**src/rtl/csr_exec.sv**
```systemverilog
// Zicsr execute stage: reads the old CSR value, computes and issues a single write,
// then returns the old value for rd over a valid/ready response channel.
module csr_exec #(
    parameter int unsigned XLEN = 32
) (
    input  logic            clock,
    input  logic            reset,
    input  logic            req_valid,
    output logic            req_ready,
    input  logic [2:0]      req_funct3,
    input  logic [11:0]     req_addr,
    input  logic [4:0]      req_rs1_idx,
    input  logic [XLEN-1:0] req_rs1_val,
    input  logic [4:0]      req_rd,
    output logic            resp_valid,
    input  logic            resp_ready,
    output logic [4:0]      resp_rd,
    output logic [XLEN-1:0] resp_data,
    output logic            resp_illegal,
    output logic            csr_wen,
    output logic [11:0]     csr_addr,
    output logic [XLEN-1:0] csr_wdata,
    input  logic [XLEN-1:0] csr_rdata
);

    typedef enum logic [1:0] {
        S_IDLE,
        S_READ,
        S_WRITE,
        S_RESP
    } state_e;

    state_e          state_q;
    logic [2:0]      funct3_q;
    logic [11:0]     addr_q;
    logic [4:0]      rs1_idx_q;
    logic [XLEN-1:0] rs1_val_q;
    logic [4:0]      rd_q;
    logic [XLEN-1:0] old_q;
    logic            illegal_q;
    logic            req_ready_q;
    logic            resp_valid_q;
    logic [XLEN-1:0] resp_data_q;
    logic            resp_illegal_q;
    logic            wen_q;
    logic [XLEN-1:0] wdata_q;

    logic [XLEN-1:0] opnd_d;
    logic            do_write_d;
    logic            illegal_d;
    logic            wen_d;
    logic [XLEN-1:0] wdata_d;

    // Evaluated during READ, where csr_rdata already reflects the latched address.
    always_comb begin
        opnd_d = '0;
        if (funct3_q[2]) begin
            opnd_d[4:0] = rs1_idx_q;
        end else begin
            opnd_d = rs1_val_q;
        end
        do_write_d = (funct3_q[1:0] == 2'b01) || (rs1_idx_q != '0);
        illegal_d  = (funct3_q[1:0] == 2'b00) || (do_write_d && (addr_q[11:10] == 2'b11));
        wen_d      = do_write_d && !illegal_d;
        unique case (funct3_q[1:0])
            2'b01:   wdata_d = opnd_d;
            2'b10:   wdata_d = csr_rdata | opnd_d;
            2'b11:   wdata_d = csr_rdata & ~opnd_d;
            default: wdata_d = '0;
        endcase
    end

    always_ff @(posedge clock) begin
        if (!reset) begin
            state_q        <= S_IDLE;
            funct3_q       <= '0;
            addr_q         <= '0;
            rs1_idx_q      <= '0;
            rs1_val_q      <= '0;
            rd_q           <= '0;
            old_q          <= '0;
            illegal_q      <= 1'b0;
            req_ready_q    <= 1'b1;
            resp_valid_q   <= 1'b0;
            resp_data_q    <= '0;
            resp_illegal_q <= 1'b0;
            wen_q          <= 1'b0;
            wdata_q        <= '0;
        end else begin
            unique case (state_q)
                S_IDLE: begin
                    if (req_valid) begin
                        funct3_q    <= req_funct3;
                        addr_q      <= req_addr;
                        rs1_idx_q   <= req_rs1_idx;
                        rs1_val_q   <= req_rs1_val;
                        rd_q        <= req_rd;
                        req_ready_q <= 1'b0;
                        state_q     <= S_READ;
                    end
                end
                S_READ: begin
                    old_q     <= csr_rdata;
                    illegal_q <= illegal_d;
                    wen_q     <= wen_d;
                    wdata_q   <= wen_d ? wdata_d : '0;
                    state_q   <= S_WRITE;
                end
                S_WRITE: begin
                    wen_q          <= 1'b0;
                    wdata_q        <= '0;
                    resp_valid_q   <= 1'b1;
                    resp_illegal_q <= illegal_q;
                    resp_data_q    <= illegal_q ? '0 : old_q;
                    state_q        <= S_RESP;
                end
                S_RESP: begin
                    if (resp_ready) begin
                        resp_valid_q <= 1'b0;
                        req_ready_q  <= 1'b1;
                        state_q      <= S_IDLE;
                    end
                end
                default: begin
                    req_ready_q <= 1'b1;
                    state_q     <= S_IDLE;
                end
            endcase
        end
    end

    assign req_ready    = req_ready_q;
    assign resp_valid   = resp_valid_q;
    assign resp_rd      = rd_q;
    assign resp_data    = resp_data_q;
    assign resp_illegal = resp_illegal_q;
    assign csr_addr     = addr_q;
    // The CSR file commits on the same edge that samples reset, so a reset landing in WRITE must mask the strobe.
    assign csr_wen      = wen_q & reset;
    assign csr_wdata    = reset ? wdata_q : '0;

endmodule
```
**config.mk**
```make
export PLATFORM = asap7
export DESIGN_NAME = csr_exec
export DESIGN_NICKNAME = d
export VERILOG_FILES = /design/src/rtl/csr_exec.sv
export SDC_FILE = /design/constraint.sdc
export NUM_CORES = 1
export LEC_CHECK = 0
export BUFFER_PORTS_ARGS = -buffer_cell BUFx2_ASAP7_75t_R
export CAP_MARGIN = 20
export CORE_AREA = 2.5 2.5 16.5 16.7
export CORNER = BC
export DETAILED_ROUTE_END_ITERATION = 8
export DIE_AREA = 0 0 19 19.2
export PLACE_DENSITY = 0.8
export REMOVE_ABC_BUFFERS = 1
export SYNTH_ARGS = -nofsm -noshare
export SYNTH_HDL_FRONTEND = slang
export SYNTH_SLANG_ARGS = --single-unit
```
**constraint.sdc**
```tcl
# times in ps, capacitances in fF
create_clock -name clock -period 240 [get_ports clock]
set_clock_uncertainty 20 [all_clocks]
set_input_delay 12 -clock clock [delete_from_list [all_inputs] [get_ports clock]]
set_output_delay 12 -clock clock [all_outputs]
set_load 1 [all_outputs]
```
==> impl_metrics.toml, run 1 <==
[run_status]
status = "completed"

[finish]
drive_gt1_share_pct = 63.5
fillers = 763
area_growth_syn_to_layout_pct = 46.8
final_util_pct = 81.2
nets = 1499
diodes = 0

[clocking]
cts_buffers = 17
cts_tree = "built"
cts.sinks = 160
cts_buffer_depth = 2
cts_max_level = 4
clkSlewWorstSetupHoldPaths_ps = 13
cts_root_buf = "BUFx4"
clk_latency_ps = 64

[setup_path]
max_stage_delay_ps = 60
cpMostUsedCell = "NAND2x1"
path_cells = "NAND2x1 -> OR2x4 -> BUFx6f -> NAND2x1 -> OA211x2 -> BUFx2"
worst_ep_required_time_ps = 276
path_max_fanout = 23
path_depth = 6
r2r_end = "rs1_val_q[19]"
cp_top_family = "flip-flops"
startpoint_type = "flip-flop"
path_class = "flip-flop to flip-flop"
reg2reg_slack_ps = 5
worst_path_max_delay_cell = "DFFHQNx2"
end_kind = "flip-flop"
cp.arrival_ps = 272
path_buf_inv = 2
timing.rr.start = "state_q[0]"
reg2reg_depth = 6

[timing]
fin_crit_ps = 235
relSlewSlack_pct = 57.1
setup_viol_count_final = 0
tightest_slew_ps = 137
hold_viol_final = 0
max_freq_mhz = 4250
setup_tns_ps = 0
rsz0062_at_grt = "false"
finalCritPeriodShare_pct = 98.1
fin_ws_ps = 4.54
slew_violations = 0

[yosys]
netlist_area_um2 = 106
synthTopCellsByArea = "DFFHQNx1, OA211x2, INVx1, NAND2x1, AND3x1"
synth_cell_type_count = 29
avgSynthCellArea_um2 = 0.126
synth.yosys.seq_area_share_pct = 44.0
yosysTopAreaCell = "DFFHQNx1"
synthCells = 844
ys_ff_latch = 160
synth_top_area_share_pct = 44.0
synth_warnings = 1

[worst_hold_path]
hold_class = "input pin to flip-flop"
hp-start = "csr_rdata[15]"
min_path_cells = 6
hold_path_end = "old_q[15]"

[power]
p_leak_nw = 103
peakVddDrop_mv = 6.51
powerDensity_nw_per_um2 = 19200

[placed_design]
place_ws_ps = 4.06
portBuffers = 177
dp_hpwl_mm = 1.75
gp_congestion = 0.548

[floorplan]
die_x_um = 19
start_util_pct = 55.3
rows = 51
ioPinCount = 178
dieArea_um2 = 365
die_h_um = 19.2
core_area_um2 = 192

[grt]
track_usage_pct = 8.88
grt_pass1_vias = 8312
overflow = 0
grt_max_degree = 99
grt_pass1_wl_mm = 4.19

[route]
ant_nets = 0
via_per_inst = 6.52
routed_wl_mm = 3.16
drc = 0
firstDrtPassIters = 4
vias = 9922
wl_per_cell_um = 2.08
drt_iter0_drc = 259

[flow_run]
max_cap_viol_count = 0
-- layout by cell type (no fill, tap or decap), types with 4 or more instances in the layout --
cell and instances:
BUFx2 594, DFFHQNx1 159, INVx1 139, OA211x2 119, NAND2x1 67, AND3x1 59, NOR2x1 40, OR3x1 33
OA21x2 33, OR2x2 32, AND2x2 29, AO32x2 29, BUFx10 16, BUFx3 11, BUFx6f 9, AO21x1 7
OAI21x1 5, BUFx24 5, INVx2 4, BUFx4f 4
-- timing repair --
item / 4_1_cts / 5_1_grt
endpoints found under the setup margin: 0 / 28
gates resized for setup: 0 / 1
hold buffers: 221 / 197
setup buffers: 0 / 0
hold endpoints to repair: 159 / 101
-- where the power goes --
group / total [W] / switching [W] / internal (W)
registers: 0.00115 / 0.0000506 / 0.00110
clock network: 0.00120 / 0.000424 / 0.000778
logic: 0.000627 / 0.000282 / 0.000345
-- stage by stage --
step | total power, W | cells | instance area (um^2) | hold slack (ps)
detailed placement | 0.00162 | 1071 | 118 | 14.5
global route | 0.00304 | 1521 | 156 | 1.31
CTS | 0.00289 | 1324 | 141 | -34.7
finish | 0.00298 | 1521 | 156 | 2.48
global placement | 0.00162 | 1071 | 118 | 14.4
floorplan | 0.00150 | 773 | 100 | -12.3
-- registers in the layout, indices dropped and copies added (netlist names), 2 cells and up --
signal     flops
resp_data     32
wdata_q       32
csr_addr      12
state_q        2
rs1_val_q     32
funct3_q       3
resp_rd        5
old_q         32
rs1_idx_q      5
-- area by class of cell --
cell class                 instances  area (um^2)  share of cell area [%]
multi-input combinational        469         47.2                    30.3
sequential                       160         46.7                    30.0
timing repair buffer             614         45.6                    29.3
clock buffer                      28         6.49                    4.17
inverter                         144         6.43                    4.13
tap                              102         2.97                    1.91
clock inverter                     4        0.423                   0.272
-- tightest hold or removal path, stage by stage --
cell and delay, ps:
BUFx2 10, BUFx2 11, BUFx2 12, OR3x1 11, BUFx2 12, OA211x2 16
-- per-layer routing --
metal  up-vias  part of all wire, %  global-route usage [%]  wire [um]
M2        5168                   32                    17.6       1020
M7           -                    0                       0          0
M6           0                    0                       0          0
M1        3936                    -                       -          -
M3         684                   50                    18.0       1590
M4         134                   12                    4.23        374
M5           0                  5.4                    3.49        172
-- cells by family (layout without fill, tap and decap cells) --
logic type	after synthesis	count (layout)	share of synthesized area, %
compound gates	200	200	21.9
xor+xnor	2	2	0.302
buf+inv	215	790	11.6
flops	160	160	44.0
simple gates	267	267	22.3
-- worst max path at each step --
stage	from	to	slack, ps
after global routing	state_q[0]	rs1_val_q[19]	4
after global placement	state_q[0]	wdata_q[1]	7
after CTS	state_q[0]	wdata_q[25]	8
after detailed placement	state_q[0]	wdata_q[1]	4
after floorplan	state_q[0]	csr_addr[0]	-100
final	state_q[0]	rs1_val_q[19]	5
-- cell usage after synthesis --
master and count:
AOI21x1 1, XOR2x2 1, OA211x2 119, OR2x2 33
DFFHQNx1 160, OAI21x1 5, INVx1 139, NOR2x2 2
AND3x1 59, AND2x2 29, BUFx6f 7, AOI221x1 1
AO32x1 3, INVx2 4, BUFx4f 1, AO32x2 29
BUFx3 7, AO21x1 7, OR5x1 1, XNOR2x2 1
AND4x1 1, NAND2x1 67, OA21x2 33, AND2x4 2
OR3x1 33, NOR2x1 40, BUFx2 56, AO22x1 2
INVx6 1
Power figures use the tool's default switching activity.
==> inputs of run 2 (changes only) <==
Settings changed: CTS_BUF_LIST from default to BUFx2_ASAP7_75t_R.
==> impl_metrics.toml, run 2 (same netlist as run 1, synthesis figures left out) <==
[run_status]
status = "completed"

[timing]
max_freq_mhz = 4330
setup_viol_count_final = 0
finalCritPeriodShare_pct = 96.2
hold_viol_final = 0
slew_violations = 0
tightest_slew_ps = 133
fin_ws_ps = 9.05
fin_hold_ws_ps = 4.19
fin_crit_ps = 231
rsz0062_at_grt = "false"
relSlewSlack_pct = 58.3

[flow_run]
max_cap_viol_count = 0

[floorplan]
die_x_um = 19
rows = 51
core_area_um2 = 192
die_h_um = 19.2
start_util_pct = 55.3
dieArea_um2 = 365
ioPinCount = 178

[route]
via_per_inst = 6.49
vias = 9968
drt_iter0_drc = 236
wl_per_cell_um = 2.03
drc = 0
ant_nets = 0
firstDrtPassIters = 4
routed_wl_mm = 3.12

[power]
pwr-share-comb_pct = 27.3
power.switching_w = 0.000724
peakVddDrop_mv = 5.86
sw_frac_of_total_pct = 31.5
p_leak_nw = 98.2
pwr-share-seq_pct = 49.9
power.internal_w = 0.00158
powerDensity_nw_per_um2 = 15100
clkPwrFrac_pct = 22.8

[clocking]
postCtsSetupBuffers = 0
cts.sinks = 160
clk_latency_ps = 64
cts_tree = "built"
cts_buffers = 17
cts_buffer_depth = 2
cts_max_level = 4
cts_root_buf = "BUFx2"
clkSlewWorstSetupHoldPaths_ps = 31

[setup_path]
path_max_fanout = 33
reg2reg_slack_ps = 9
path_class = "flip-flop to flip-flop"
worst_ep_required_time_ps = 280
startpoint_type = "flip-flop"
cp.arrival_ps = 271
end_kind = "flip-flop"

[finish]
final_common_cell = "BUFx2"
diodes = 0
nets = 1514
final_util_pct = 79.4
area_growth_syn_to_layout_pct = 43.7
multi_input_area_um2 = 47.2
drive_gt1_share_pct = 63.9
layout_common_cells = "BUFx2, DFFHQNx1, INVx1"
fin_cells = 1536
fillers = 790
ff_latch_area_um2 = 46.7

[placed_design]
place_inst = 1071
gp_congestion = 0.548
place_ws_ps = 4.06
dp_hpwl_mm = 1.75
portBuffers = 177

[grt]
grt_max_degree = 99
track_usage_pct = 8.52
overflow = 0
grt_pass1_vias = 8142
grt_pass1_wl_mm = 4.05

[worst_hold_path]
hold_class = "input pin to flip-flop"
run 2: changes by cell type in the layout (fill, tap and decap cells not counted):
cell / before / now
BUFx10: 16 / 0
BUFx12: 2 / 0
BUFx2: 594 / 626
BUFx24: 5 / 0
BUFx4: 1 / 0
BUFx4f: 4 / 0
INVx2: 4 / 10
INVx4: 0 / 5
run 2: cell type report:
type	count	area share, %
Tap cell	102	1.95
Clock buffer	17	0.813
Timing Repair Buffer	629	30.6
Clock inverter	15	0.794
Multi-Input combinational cell	469	31.0
Sequential cell	160	30.6
Inverter	144	4.22
run 2: power groups by stage:
stage	Clock (W)	Combinational [W]	Sequential (W)
after floorplan	0	0.000311	0.00119
after global placement	0	0.000435	0.00118
after detailed placement	0	0.000439	0.00118
after CTS	0.000524	0.000534	0.00114
after global routing	0.000553	0.000651	0.00115
final	0.000526	0.000627	0.00115
run 2: path summary, 6_finish.rpt:
kind	to	from	depth (start not counted)
setup / recovery	wdata_q[10]	state_q[0]	4
hold / removal	old_q[0]	csr_rdata[0]	6
setup reg to reg	wdata_q[10]	state_q[0]	4
hold reg to reg	wdata_q[5]	wdata_q[5]	2
run 2: worst max-delay path, cell delays in order (launching register included):
cell and delay, ps:
DFFHQNx2 65, INVx2 17, AND2x4 33, NOR2x2 44, AO32x2 40
run 2: repair_timing:
item / 4_1_cts / 5_1_grt
resized for setup: 0 / 1
endpoints found under the setup margin: 0 / 20
endpoints found under the hold margin: 159 / 93
hold buffers: 223 / 210
run 2: per-layer routing:
metal | vias up | wire [um] | GRT usage, %
M5 | 0 | 125 | 2.83
M3 | 731 | 1580 | 17.0
M2 | 5160 | 1030 | 17.3
M6 | 0 | 0 | 0
M4 | 111 | 394 | 4.49
M1 | 3966 | - | -
M7 | - | 0 | 0
run 2: stage by stage:
| step | instance area (um^2) | power, W | setup TNS (ps) |
|---|---|---|---|
| floorplan | 100 | 0.00150 | -7332 |
| global placement | 118 | 0.00162 | 0 |
| detailed placement | 118 | 0.00162 | 0 |
| CTS | 137 | 0.00220 | 0 |
| global route | 152 | 0.00236 | 0 |
| finish | 152 | 0.00230 | 0 |
==> inputs of run 3 (changes only) <==
==> constraint.sdc (replaced) <==
# times in ps, capacitances in fF
create_clock -name clock -period 240 [get_ports clock]
set_clock_uncertainty 20 [all_clocks]
set_input_delay 48 -clock clock [delete_from_list [all_inputs] [get_ports clock]]
set_output_delay 48 -clock clock [all_outputs]
set_load 1 [all_outputs]
==> impl_metrics.toml, run 3 (same netlist as run 1, synthesis figures left out) <==
[run_status]
violations = "negative setup slack"
status = "finished, violations left"

[worst_hold_path]
hold_class = "input pin to flip-flop"

[power]
power.switching_w = 0.000669
powerDensity_nw_per_um2 = 16400
pwr-share-seq_pct = 53.1
peakVddDrop_mv = 5.24
clkPwrFrac_pct = 24.0
finalPower_w = 0.00216
pwr-share-comb_pct = 23.0
power.internal_w = 0.00149
sw_frac_of_total_pct = 31.0
p_leak_nw = 84.4

[grt]
track_usage_pct = 8.29
grt_max_degree = 73
grt_pass1_vias = 7564
overflow = 0
grt_pass1_wl_mm = 3.92

[floorplan]
die_x_um = 19
dieArea_um2 = 365
start_util_pct = 55.3
core_area_um2 = 192
ioPinCount = 178
rows = 51
die_h_um = 19.2

[setup_path]
cp.arrival_ps = 178
end_kind = "output port"
cp_top_family = "buffers and inverters"
worst_path_max_delay_cell = "AND2x2"
reg2reg_slack_ps = 7
path_class = "input pin to output port"
max_stage_delay_ps = 33
cpMostUsedCell = "BUFx2"
path_buf_inv = 4
startpoint_type = "input pin"
path_cells = "BUFx2 -> BUFx3 -> BUFx6f -> AND2x2 -> BUFx2"
worst_ep_required_time_ps = 172
path_max_fanout = 72

[timing]
tightest_slew_ps = 118
slew_violations = 0
rsz0062_at_grt = "false"
hold_viol_final = 0
finalCritPeriodShare_pct = 102
fin_ws_ps = -5.58
setup_viol_count_final = 7
max_freq_mhz = 4070
relSlewSlack_pct = 63.1
fin_crit_ps = 246

[placed_design]
dp_hpwl_mm = 1.78
gp_congestion = 0.542
place_ws_ps = 7.81
placed_cell_area_um2 = 119
portBuffers = 177

[clocking]
cts_max_level = 4
cts_buffers = 17
clk_latency_ps = 62
cts_root_buf = "BUFx2"
cts_buffer_depth = 2
cts_tree = "built"
cts.sinks = 160
clkSlewWorstSetupHoldPaths_ps = 31

[route]
ant_nets = 0
drt_iter0_drc = 246
dr_wl_m3_mm = 1.14
wl_m2_um = 938
firstDrtPassIters = 4
routed_wl_mm = 2.56
drc = 0
dr_wl_m4_um = 328
wl_per_cell_um = 2.05
vias = 8346
via_per_inst = 6.67

[finish]
area_growth_syn_to_layout_pct = 24.2
nets = 1230
final_common_cell = "BUFx2"
layout_common_cells = "BUFx2, DFFHQNx1, INVx1"
drive_gt1_share_pct = 55.0
diodes = 0
fin_area_um2 = 132

[flow_run]
max_cap_viol_count = 0
## run 3: cell types whose count changed in the layout (fill, tap and decap cells not counted), sizes merged
cell | before | now
BUF | 646 | 363
INV | 159 | 158
## run 3: worst paths after layout
path | startpoint | end | depth (start not counted)
min | csr_rdata[16] | old_q[16] | 3
max reg2reg | state_q[0] | wdata_q[26] | 4
max | reset | csr_wdata[13] | 5
min reg2reg | wdata_q[5] | wdata_q[5] | 2
## run 3: tightest hold or removal path: stages
cell and delay (ps):
BUFx2 11, OR3x1 11, OA211x2 16
## run 3: repair_timing
item / CTS / global route
endpoints found under the setup margin: 0 / 14
setup buffers: 0 / 0
resized for setup: 0 / 1
hold buffers: 124 / 20
endpoints found under the hold margin: 68 / 20
## run 3: cell type report
class                           instances  area (um^2)
Multi-Input combinational cell        469         47.2
Clock inverter                         14         1.14
Timing Repair Buffer                  345         26.0
Sequential cell                       160         46.7
Tap cell                              102         2.97
Clock buffer                           18         1.31
Fill cell                             974         60.2
Inverter                              144         6.43
## run 3: metal layers
metal  up-vias  share of wire [%]  global-route usage [%]
M7           -                  0                       0
M6           0                  0                       0
M5           2                5.9                    3.52
M4         116                 13                    3.96
M3         578                 45                    15.6
M2        4252                 37                    17.7
M1        3398                  -                       -
## run 3: power by group through the flow
stage                     clock network [W]  registers (W)  logic, W
after floorplan                           0        0.00119  0.000311
after global placement                    0        0.00118  0.000437
after detailed placement                  0        0.00118  0.000441
after CTS                          0.000521        0.00114  0.000486
after global routing               0.000550        0.00115  0.000518
final                              0.000518        0.00115  0.000496
## run 3: metrics by stage
step / TNS, ps / hold WS, ps / util (%) / std cells
detailed placement: 0 / 26.5 / 61.9 / 1076
finish: -27.9 / 5.14 / 68.6 / 1252
CTS: 0 / 0.0584 / 67.9 / 1232
global route: 0 / 0.0222 / 68.6 / 1252
global placement: 0 / 26.3 / 61.9 / 1076
floorplan: -7332 / 23.7 / - / 773
